**config.mk**
```make
export PLATFORM = asap7
export DESIGN_NAME = fir_out_uart_tx_flat
export DESIGN_NICKNAME = d
export VERILOG_FILES = /design/src/rtl/fir_out_uart_tx_if.sv /design/src/rtl/fir_out_uart_tx.sv /design/src/flat_wrapper.sv
export SDC_FILE = /design/constraint.sdc
export NUM_CORES = 1
export LEC_CHECK = 0
export BUFFER_PORTS_ARGS = -buffer_cell BUFx4_ASAP7_75t_R
export CAP_MARGIN = 0
export CELL_PAD_IN_SITES_DETAIL_PLACEMENT = 1
export CELL_PAD_IN_SITES_GLOBAL_PLACEMENT = 1
export CORE_MARGIN = 2
export CORE_UTILIZATION = 42
export CORNER = TC
export DETAILED_ROUTE_END_ITERATION = 10
export HOLD_SLACK_MARGIN = 3.0
export PLACE_DENSITY_LB_ADDON = 0.25
export SETUP_SLACK_MARGIN = 5.0
export SLEW_MARGIN = 5
export SYNTH_ARGS = -nofsm -noshare
export SYNTH_HDL_FRONTEND = slang
export SYNTH_SLANG_ARGS = --single-unit
export TNS_END_PERCENT = 20
```
**constraint.sdc**
```tcl
# times in ps, capacitances in fF
create_clock -name clk_100MHz_i -period 500 [get_ports clk_100MHz_i]
set_input_delay 150 -clock clk_100MHz_i [delete_from_list [all_inputs] [get_ports clk_100MHz_i]]
set_output_delay 150 -clock clk_100MHz_i [all_outputs]
set_load 2 [all_outputs]
```
**src/rtl/fir_out_uart_tx_if.sv**
```systemverilog
// rtl/fir_out_uart_tx_if.sv - sample-in / UART-out signal bundle for fir_out_uart_tx
// Purpose: groups the sample strobe, send gate and UART/status outputs.
// Signals:
//   dato_i        16  FIR output sample (two's complement, sent raw)
//   dato_valid_i  1   one-cycle strobe, dato_i valid this cycle
//   send_i        1   level enable for accepting new samples
//   tx_o          1   UART line, idle high
//   busy_o        1   frame in progress
//   done_o        1   one-cycle pulse on frame completion
//   overrun_o     1   sticky dropped-sample flag
// Modports: master drives the sample side, slave is the serializer.
interface fir_out_uart_tx_if #(
  parameter int DATA_W = 16
);
  logic [DATA_W-1:0] dato_i;
  logic              dato_valid_i;
  logic              send_i;
  logic              tx_o;
  logic              busy_o;
  logic              done_o;
  logic              overrun_o;

  modport master (
    output dato_i, dato_valid_i, send_i,
    input  tx_o, busy_o, done_o, overrun_o
  );

  modport slave (
    input  dato_i, dato_valid_i, send_i,
    output tx_o, busy_o, done_o, overrun_o
  );
endinterface

```
**src/rtl/fir_out_uart_tx.sv**
```systemverilog
// rtl/fir_out_uart_tx.sv - 16-bit FIR sample to two 8N1 UART bytes, MSB byte first
// Purpose: latches one FIR output sample and serializes it as two back-to-back
//   8N1 bytes (high byte first, each byte LSB first), gated by send_i.
// Ports:
//   clk_100MHz_i  in   system clock, rising edge
//   rst_n_i       in   asynchronous active-low reset
//   bus           slave modport of fir_out_uart_tx_if (sample in, UART/status out)
module fir_out_uart_tx #(
  parameter int CLK_FREQ_HZ = 100000000,
  parameter int BAUD        = 115200,
  parameter int DATA_W      = 16
) (
  input  logic              clk_100MHz_i,
  input  logic              rst_n_i,
  fir_out_uart_tx_if.slave  bus
);

  localparam int              CLKS_PER_BIT = CLK_FREQ_HZ / BAUD;
  localparam int              CNT_W        = $clog2(CLKS_PER_BIT);
  localparam logic [CNT_W-1:0] CNT_LAST    = CNT_W'(CLKS_PER_BIT - 1);

  typedef enum logic [1:0] {IDLE, START, DATA, STOP} state_t;

  state_t            state;
  logic [CNT_W-1:0]  baud_cnt;
  logic [2:0]        bit_cnt;
  logic              byte_idx;
  logic [DATA_W-1:0] shreg;
  logic              tx;
  logic              busy;
  logic              done;
  logic              overrun;

  logic              bit_end;
  logic [2:0]        bit_nxt;

  assign bit_end = (baud_cnt == CNT_LAST);
  assign bit_nxt = bit_cnt + 3'd1;

  assign bus.tx_o      = tx;
  assign bus.busy_o    = busy;
  assign bus.done_o    = done;
  assign bus.overrun_o = overrun;

  // Bit select into the sample: byte_idx 0 addresses [15:8], 1 addresses [7:0],
  // so the upper index bit is simply ~byte_idx.
  always_ff @(posedge clk_100MHz_i or negedge rst_n_i) begin
    if (!rst_n_i) begin
      state    <= IDLE;
      baud_cnt <= '0;
      bit_cnt  <= '0;
      byte_idx <= 1'b0;
      shreg    <= '0;
      tx       <= 1'b1;
      busy     <= 1'b0;
      done     <= 1'b0;
      overrun  <= 1'b0;
    end else begin
      done <= 1'b0;

      // busy is low in the done cycle, so a strobe there is accepted, not dropped.
      if (bus.dato_valid_i && busy) begin
        overrun <= 1'b1;
      end

      case (state)
        IDLE: begin
          if (bus.dato_valid_i && bus.send_i) begin
            shreg    <= bus.dato_i;
            state    <= START;
            tx       <= 1'b0;
            busy     <= 1'b1;
            baud_cnt <= '0;
            bit_cnt  <= '0;
            byte_idx <= 1'b0;
          end
        end

        START: begin
          if (bit_end) begin
            baud_cnt <= '0;
            bit_cnt  <= '0;
            state    <= DATA;
            tx       <= shreg[{~byte_idx, 3'd0}];
          end else begin
            baud_cnt <= baud_cnt + 1'b1;
          end
        end

        DATA: begin
          if (bit_end) begin
            baud_cnt <= '0;
            if (bit_cnt == 3'd7) begin
              state <= STOP;
              tx    <= 1'b1;
            end else begin
              bit_cnt <= bit_nxt;
              tx      <= shreg[{~byte_idx, bit_nxt}];
            end
          end else begin
            baud_cnt <= baud_cnt + 1'b1;
          end
        end

        STOP: begin
          if (bit_end) begin
            baud_cnt <= '0;
            if (!byte_idx) begin
              // Second byte follows with no idle gap.
              byte_idx <= 1'b1;
              state    <= START;
              tx       <= 1'b0;
            end else begin
              state <= IDLE;
              busy  <= 1'b0;
              done  <= 1'b1;
            end
          end else begin
            baud_cnt <= baud_cnt + 1'b1;
          end
        end

        default: state <= IDLE;
      endcase
    end
  end

endmodule

```
**src/flat_wrapper.sv**
```systemverilog
// flat-port wrapper written by rule: the top's interface ports become plain ports
module fir_out_uart_tx_flat 
#(
  parameter int CLK_FREQ_HZ = 100000000,
  parameter int BAUD        = 115200,
  parameter int DATA_W      = 16
)
  (clk_100MHz_i, rst_n_i, bus_dato_i, bus_dato_valid_i, bus_send_i, bus_tx_o, bus_busy_o, bus_done_o, bus_overrun_o);
  fir_out_uart_tx_if #(.DATA_W(DATA_W)) bus_i ();
  input  logic clk_100MHz_i;
  input  logic rst_n_i;
  input wire logic [$bits(bus_i.dato_i)-1:0] bus_dato_i;
  input wire logic [$bits(bus_i.dato_valid_i)-1:0] bus_dato_valid_i;
  input wire logic [$bits(bus_i.send_i)-1:0] bus_send_i;
  output wire logic [$bits(bus_i.tx_o)-1:0] bus_tx_o;
  output wire logic [$bits(bus_i.busy_o)-1:0] bus_busy_o;
  output wire logic [$bits(bus_i.done_o)-1:0] bus_done_o;
  output wire logic [$bits(bus_i.overrun_o)-1:0] bus_overrun_o;
  assign bus_i.dato_i = bus_dato_i;
  assign bus_i.dato_valid_i = bus_dato_valid_i;
  assign bus_i.send_i = bus_send_i;
  assign bus_tx_o = bus_i.tx_o;
  assign bus_busy_o = bus_i.busy_o;
  assign bus_done_o = bus_i.done_o;
  assign bus_overrun_o = bus_i.overrun_o;
  fir_out_uart_tx #(.CLK_FREQ_HZ(CLK_FREQ_HZ), .BAUD(BAUD), .DATA_W(DATA_W)) u_core (.clk_100MHz_i(clk_100MHz_i), .rst_n_i(rst_n_i), .bus(bus_i));
endmodule
```
==> flow_summary.toml, run 1 <==
[worst_setup_path]
worstPathArrival_ps = 370
worstPathRequired_ps = 536
timing.critical_path.mode_cell = "OR4x1"
path_class = "flop to flop"
end_kind = "flop"
critPathMaxStageDelay_ps = 94
cp-start-kind = "flop"
cp_slowest_cell = "DFFASRHQNx1"
path_cells = "OR4x1, OR4x1, NAND2x2, AND4x1, AO211x2"
path_max_fanout = 9

[die]
die_height_um = 12.3
initial_utilization_pct = 43.6
row_count = 30
die_area_um2 = 152
die_x_um = 12.3
io_pins = 24
coreArea_um2 = 66.9

[detailed_routing]
drtAntennaViolNets = 0
wl_m3_um = 252
dr.pass1.iters = 3
num_vias = 1978
drcViolationCount = 0
wl_per_cell_um = 1.74
m4_wirelength_um = 42
drt-total-wl_um = 549
m2_length_um = 228
via_per_inst = 6.28
first_iter_violations = 107

[logic_synthesis]
synth_seq_cells = 36
ys_seq_area_share_pct = 46.8
yosys-top-cells-count = "36 x DFFASRHQNx1, 33 x AO21x1, 24 x NOR2x1, 15 x INVx1, 10 x OAI21x1"
yosysUniqueCellTypes = 34
syn_area_um2 = 29.2
synth_top_area_share_pct = 46.8
synth_cells = 200
synth_area_leader_cell = "DFFASRHQNx1"
syn_area_per_cell_um2 = 0.146
yosysMostFrequentCell = "DFFASRHQNx1"
synthArstFlopShare_pct = 100
yosysWarnings = 1
ys.flop_type = "DFFASRHQNx1"
synthTopCellsByArea = "DFFASRHQNx1 47%, AO21x1 9.9%, NOR2x1 7.2%, OAI21x1 4.0%, NAND2x1 2.7%"

[sta]
worst_hold_slack_ps = 57.6
slew_headroom_pct = 58.3
hold_viol = 0
fmax_mhz = 2990
slew_violations = 0
finalSetupViolations = 0
rsz0062_at_grt = "false"
min_period_ps = 334
fin_skew_ps = 4.79
tns_ps = 0
finalCritPeriodShare_pct = 66.8
tightestPinTransition_ps = 134

[finish]
nets = 275
area_delta_synth_final_pct = 18.1
n_antenna_cell = 0
drive_above_1_share_pct = 22.7
fin_cells = 315
final_core_util_pct = 51.5

[grt]
grt_overflow_total = 0
grt_usage_pct = 4.62
grt_pass1_wl_um = 922
grt_start_max_net_pins = 37
grt_pass1_vias = 1895

[power_and_ir_drop]
leakage_nw = 23.0
p_int_w = 0.000173
power_frac_comb_pct = 37.2
p_switching_w = 0.000105
seq_power_share_pct = 44.7
finalPower_w = 0.000278
irDropWorstVdd_uv = 1810
p_sw_share_pct = 37.7
powerDensity_mw_per_mm2 = 8070
pwr-share-clk_pct = 18.1

[placed_design]
placedCellCount = 308
gp_congestion = 0.548
portBuffers = 23
hpwl_um = 404

[cts]
clk_latency_ps = 53
ctsLongestPathBuffers = 2
cts_tree = "built"
ctsHoldBuffers = 0
cts_buffers = 5
root_buffer = "BUFx2"
cts.clk_slew.worst_paths_ps = 31
postCtsSetupRepairBufs = 0
htreeDepth = 2
cts_sinks = 36
cts-resized-gates = 0

[worst_hold_path]
hold_path_class = "flop to flop"

[job]
drv_cap = 0

[status]
status = "complete, no violations"
==> path summary, 6_finish.rpt <==
kind | start | end | slack [ps] | cells past startpoint
max | u_core.baud_cnt[0] | u_core.bus.tx_o | 166 | 5
min | u_core.bus.busy_o | u_core.bus.busy_o | 58 | 1
max reg2reg | u_core.baud_cnt[0] | u_core.bus.tx_o | 166 | 5
min reg2reg | u_core.bus.busy_o | u_core.bus.busy_o | 58 | 1
max in group asynchronous | rst_n_i | u_core.bus.tx_o | 343 | 1
min in group asynchronous | rst_n_i | u_core.shreg[11] | 107 | 1
==> routing by layer <==
layer	GRT usage (%)	share of wire [%]
M6	0	0
M3	8.56	46
M4	1.50	7.7
M2	10.9	42
M7	0	0
M5	1.67	4.6
==> cell families after synthesis <==
kind of cell	count (synthesis)	synth area share [%]
simple gates	73	23.8
compound gates	62	22.0
flops	36	46.8
buf+inv	26	6.15
xor+xnor	2	1.10
other cells	1	0.150
==> registers in the layout, summed over array words and instances, names as in the netlist <==
| register | count |
|---|---|
| u_core.shreg | 16 |
| u_core.bus.busy_o | 1 |
| u_core.bus.done_o | 1 |
| u_core.state | 2 |
| u_core.bus.tx_o | 1 |
| u_core.baud_cnt | 10 |
| u_core.bit_cnt | 3 |
| u_core.bus.overrun_o | 1 |
| u_core.byte_idx | 1 |
==> power by group through the flow <==
stage               Combinational, W   Clock, W  Sequential (W)
CTS                         0.000104  0.0000514        0.000125
floorplan                   0.000104          0        0.000116
finish                      0.000103  0.0000502        0.000124
global placement            0.000102          0        0.000127
detailed placement          0.000103          0        0.000127
global route                0.000110  0.0000541        0.000126
==> stage by stage <==
| step | worst slack, ps | instance area (um2) |
|---|---|---|
| 2_1_floorplan | 184 | 30.7 |
| 3_3_place_gp | 157 | 33.8 |
| 3_5_place_dp | 151 | 33.8 |
| 4_1_cts | 166 | 34.5 |
| 5_1_grt | 154 | 34.5 |
| 6_report | 166 | 34.5 |
==> cell usage in the layout (no fill, tap or decap), types with 2 or more instances in the layout <==
master       netlist  final
DFFASRHQNx1       36     36
TIEHIx1            1     36
AO21x1            33     33
NOR2x1            24     24
BUFx4              0     23
INVx1             15     15
OAI21x1           10     10
NAND2x1            9      9
OR4x1              6      6
AND2x2             6      6
OR2x2              5      5
OA21x2             5      5
OR3x1              5      5
AND4x1             5      5
BUFx2              6      5
AOI21x1            4      4
AND3x1             4      4
NAND2x2            2      2
OR5x1              2      2
XNOR2x2            2      2
OAI22x1            2      2
AO32x1             2      2
BUFx8              0      2
==> worst max-delay path, delay by kind of cell (launching register included) <==
family / cells / cell delay [ps]
AOI/OAI and AO/OA: 1 / 27
and+or+nand+nor: 4 / 195
DFF: 1 / 94
==> area by class of cell <==
type / count / area, um2
clock buffers: 7 / 0.714
fillers: 477 / 32.5
inverters: 15 / 0.656
multi-input cells: 137 / 13.7
flip-flops and latches: 36 / 13.6
well taps: 60 / 1.75
tie cells: 36 / 1.57
repair buffers: 24 / 2.43
Note: power is estimated with default switching activity, not from simulation.
==> inputs of run 2 (changes only) <==
Clock period 500 ps to 280 ps, I/O delays scaled along.
==> run 2 against run 1 <==
  * Sequential cell count unchanged
  * Final cell count increased by 7.6%
  * First-iteration DRC count decreased by 6.5%
  * Sequential share of layout area decreased by 2.3 points
  * Worst hold slack got worse by 16 ps
  * Critical endpoint is now u_core.bit_cnt[1]
  * Largest cell class unchanged
==> flow_summary.toml, run 2 (same netlist as run 1, synthesis figures left out) <==
[status]
status = "complete, no violations"

[die]
initial_utilization_pct = 43.6
die_x_um = 12.3
coreArea_um2 = 66.9
die_height_um = 12.3
die_area_um2 = 152
io_pins = 24
row_count = 30

[detailed_routing]
m2_length_um = 238
num_vias = 2098
drt-total-wl_um = 563
wl_per_cell_um = 1.66
wl_m3_um = 256
via_per_inst = 6.19
drtAntennaViolNets = 0
first_iter_violations = 100
dr.pass1.iters = 4
m4_wirelength_um = 46
drcViolationCount = 0

[sta]
fmax_mhz = 3690
finalCritPeriodShare_pct = 96.9
tightestPinTransition_ps = 86.1
hold_viol = 0
finalSetupViolations = 0
fin_skew_ps = 4.93
rsz0062_at_grt = "true"
fin_ws_ps = 8.71
slew_violations = 0
slew_headroom_pct = 73.1
min_period_ps = 271

[worst_setup_path]
path_class = "flop to flop"
worstPathRequired_ps = 314
end_kind = "flop"
r2r_end = "u_core.bit_cnt[1]"
r2r_cells = 5
worstPathArrival_ps = 305
ff2ff_setup_slack_ps = 9
path_max_fanout = 5
cp-start-kind = "flop"
worstReg2RegStart = "u_core.baud_cnt[0]"

[power_and_ir_drop]
irDropWorstVdd_uv = 2770
powerDensity_mw_per_mm2 = 14000
leakage_nw = 27.4

[cts]
ctsHoldBuffers = 0
postCtsSetupRepairBufs = 0
clk_latency_ps = 52
cts-resized-gates = 0
cts_buffers = 5
htreeDepth = 2
cts_sinks = 36
cts.clk_slew.worst_paths_ps = 33
root_buffer = "BUFx2"
cts_tree = "built"
ctsLongestPathBuffers = 2

[placed_design]
placedCellCount = 331
gp_congestion = 0.555
dp_slack_ps = 9.46
hpwl_um = 440
place_area_um2 = 35.8
portBuffers = 23

[grt]
grt_pass1_vias = 2027
grt_pass1_wl_um = 956
grt_usage_pct = 4.72
grt_overflow_total = 0
grt_start_max_net_pins = 37

[job]
drv_cap = 0

[finish]
top_regs = "u_core.shreg (16), u_core.baud_cnt (10), u_core.bit_cnt (3)"
regMostFlops = "u_core.shreg"
n_antenna_cell = 0
fin_cells = 339
largest_register_ffs = 16
stdcell_area_um2 = 36.6
nets = 299
drive_above_1_share_pct = 29.4
final_cell_mix = "36 x DFFASRHQNx1, 36 x TIEHIx1, 33 x AO21x1, 24 x NOR2x1, 24 x BUFx3"
area_delta_synth_final_pct = 25.3

[worst_hold_path]
hold_path_class = "input port to asynchronous set/reset pin"
[run 2: changes by cell type in the layout (fill, tap and decap cells not counted)]
cell    change
BUFx10      +1
BUFx2       +1
BUFx3      +23
BUFx6f      +1
BUFx8       -2
[run 2: per-stage QoR]
step,TNS (ps),hold slack (ps),power [W],utilization (%)
floorplan,0,55.1,0.000393,-
global placement,0,58.2,0.000430,53.5
detailed placement,0,58.0,0.000433,53.5
CTS,0,40.8,0.000516,54.5
global route,-0.502,39.3,0.000534,54.6
finish,0,42.0,0.000513,54.6
[run 2: critical path, stage by stage (launching register included)]
cell         delay [ps]
DFFASRHQNx1          66
OR4x1                41
OR4x1                54
BUFx3                32
OR5x1                49
OAI21x1              10
[run 2: area by class of cell]
type                    count  area [um2]
inverters                  15       0.656
repair buffers             48        4.59
flip-flops and latches     36        13.6
clock buffers               7       0.642
tie cells                  36        1.57
well taps                  60        1.75
multi-input cells         137        13.7
fillers                   484        30.4
[run 2: power by group]
part	leakage (nW)	internal [W]	switching (W)
Sequential	5.76	0.000174	0.0000331
Combinational	20.9	0.000109	0.000111
Clock	0.716	0.0000366	0.0000479
Total	27.4	0.000320	0.000193
[run 2: worst max path at each step]
stage	depth (start not counted)	end	from	slack, ps
finish	5	u_core.bit_cnt[1]	u_core.baud_cnt[0]	9
global route	5	u_core.bit_cnt[1]	u_core.baud_cnt[0]	-0.5
CTS	5	u_core.bit_cnt[1]	u_core.baud_cnt[9]	8
detailed placement	5	u_core.bit_cnt[1]	u_core.baud_cnt[9]	9
global placement	5	u_core.bit_cnt[1]	u_core.baud_cnt[9]	12
floorplan	7	u_core.bus.tx_o	u_core.baud_cnt[1]	4
[run 2: per-layer routing]
layer | global-route usage [%] | share of wire (%) | vias to the layer above
M3 | 8.84 | 45 | 87
M4 | 1.60 | 8.2 | 19
M5 | 1.32 | 3.9 | 0
M7 | 0 | 0 | -
M1 | - | - | 811
M6 | 0 | 0 | 0
M2 | 11.3 | 42 | 1181
==> inputs of run 3 (changes only) <==
Settings changed: CTS_BUF_LIST set to BUFx4_ASAP7_75t_R.
==> run 3 against run 2 <==
  * Sequential power hardly changed
  * First-iteration DRC count is 5.0% higher
  * Via count is 0.43% lower
  * Worst setup slack better by 3.3 ps
  * Global-route usage is 0.050 points higher
  * Sequential cell count stayed put
  * Worst hold slack worse by 0.53 ps
  * Die area stayed put
  * Cell area hardly changed
  * Clock power is 3.9% higher
  * Largest cell class unchanged
  * Largest power group unchanged
  * Highest routed layer unchanged
==> flow_summary.toml, run 3 (same netlist as run 1, synthesis figures left out) <==
[status]
status = "complete, no violations"

[placed_design]
portBuffers = 23
dp_slack_ps = 9.46
gp_congestion = 0.555
hpwl_um = 440

[cts]
ctsHoldBuffers = 0
cts-resized-gates = 0
root_buffer = "BUFx4"
cts_sinks = 36
htreeDepth = 2
cts_buffers = 5
cts_tree = "built"
cts.clk_slew.worst_paths_ps = 21
ctsLongestPathBuffers = 2
clk_latency_ps = 55

[worst_setup_path]
worstPathRequired_ps = 317
worstReg2RegStart = "u_core.baud_cnt[0]"
end_kind = "flop"
path_delay_family = "simple AND/OR/NAND/NOR gates"
cp.depth = 5
timing.critical_path.mode_cell = "OR4x1"
startpoint = "u_core.baud_cnt[0]"
worstPathArrival_ps = 305
critPathMaxStageDelay_ps = 63
path_class = "flop to flop"
cp-start-kind = "flop"
path_buf_inv = 1
cp_slowest_cell = "DFFASRHQNx1"
path_max_fanout = 5
path_cells = "OR4x1, OR4x1, BUFx3, OR5x1, OAI21x1"
r2r_cells = 5

[grt]
grt_overflow_total = 0
grt_pass1_wl_um = 960
grt_pass1_vias = 2044
grt_usage_pct = 4.77
grt_start_max_net_pins = 37

[sta]
finalCritPeriodShare_pct = 95.7
hold_viol = 0
finalSetupViolations = 0
fmax_mhz = 3730
slew_headroom_pct = 72.3
slew_violations = 0
tns_ps = 0
fin_ws_ps = 12.0
fin_skew_ps = 3.20
min_period_ps = 268
tightestPinTransition_ps = 88.6
rsz0062_at_grt = "true"

[detailed_routing]
num_vias = 2089
dr.pass1.iters = 2
drt-total-wl_um = 565
via_per_inst = 6.16
drcViolationCount = 0
wl_per_cell_um = 1.67
drtAntennaViolNets = 0
first_iter_violations = 105

[power_and_ir_drop]
irDropWorstVdd_uv = 2940
powerDensity_mw_per_mm2 = 14100
leakage_nw = 27.4

[job]
drv_cap = 0

[finish]
area_delta_synth_final_pct = 25.4
regMostFlops = "u_core.shreg"
nets = 299
final_cell_mix = "36 x DFFASRHQNx1, 36 x TIEHIx1, 33 x AO21x1, 29 x BUFx4"
drive_above_1_share_pct = 29.4
num-fill-cells = 488
n_antenna_cell = 0
top_regs = "u_core.shreg (16), u_core.baud_cnt (10), u_core.bit_cnt (3)"
largest_register_ffs = 16

[die]
die_x_um = 12.3
die_area_um2 = 152
io_pins = 24
row_count = 30
die_height_um = 12.3
initial_utilization_pct = 43.6
coreArea_um2 = 66.9

[worst_hold_path]
hold_path_class = "input port to asynchronous set/reset pin"
-- run 3: cell types whose count changed in the layout (fill, tap and decap cells not counted), sizes merged --
cell / previous run / this run
BUF: 55 / 54
INV: 15 / 16
-- run 3: stage by stage --
step | cell area, um2 | power [W] | hold slack (ps) | utilization, % | cells
floorplan | 30.7 | 0.000393 | 55.1 | - | 235
global placement | 35.8 | 0.000430 | 58.2 | 53.5 | 331
detailed placement | 35.8 | 0.000433 | 58.0 | 53.5 | 331
CTS | 36.5 | 0.000519 | 41.9 | 54.5 | 338
global route | 36.6 | 0.000538 | 41.1 | 54.7 | 339
finish | 36.6 | 0.000516 | 41.4 | 54.7 | 339
-- run 3: worst paths after layout --
| path | slack [ps] | endpoint |
|---|---|---|
| setup / recovery | 12 | u_core.bit_cnt[1] |
| hold / removal | 41 | u_core.shreg[11] |
| setup reg to reg | 12 | u_core.bit_cnt[1] |
| hold reg to reg | 57 | u_core.bus.busy_o |
| max in group asynchronous | 192 | u_core.bus.tx_o |
| min in group clk_100MHz_i | 55 | u_core.shreg[11] |
-- run 3: cell type report --
class | instances | area (um2) | area share, %
multi-input cells | 137 | 13.7 | 37.4
tie cells | 36 | 1.57 | 4.30
clock buffers | 6 | 0.612 | 1.67
inverters | 15 | 0.656 | 1.79
clock inverters | 1 | 0.0583 | 0.159
flip-flops and latches | 36 | 13.6 | 37.3
repair buffers | 48 | 4.59 | 12.6
well taps | 60 | 1.75 | 4.78
-- run 3: power by group --
| part | internal (W) | switching [W] | leakage [nW] |
|---|---|---|---|
| combinational | 0.000109 | 0.000111 | 20.9 |
| clock | 0.0000395 | 0.0000483 | 0.767 |
| sequential | 0.000175 | 0.0000331 | 5.76 |
-- run 3: per-layer routing --
metal	wire length (um)	GRT usage [%]	part of all wire [%]
M3	255	8.84	45
M7	0	0	0
M6	0	0	0
M4	47	1.53	8.3
M2	238	11.4	42
M5	24	1.64	4.2
-- run 3: repair_timing --
| item | 4_1_cts | 5_1_grt |
|---|---|---|
| hold endpoints to repair | 0 | 0 |
| setup endpoints to repair | 0 | 1 |
| setup buffers | 0 | 1 |
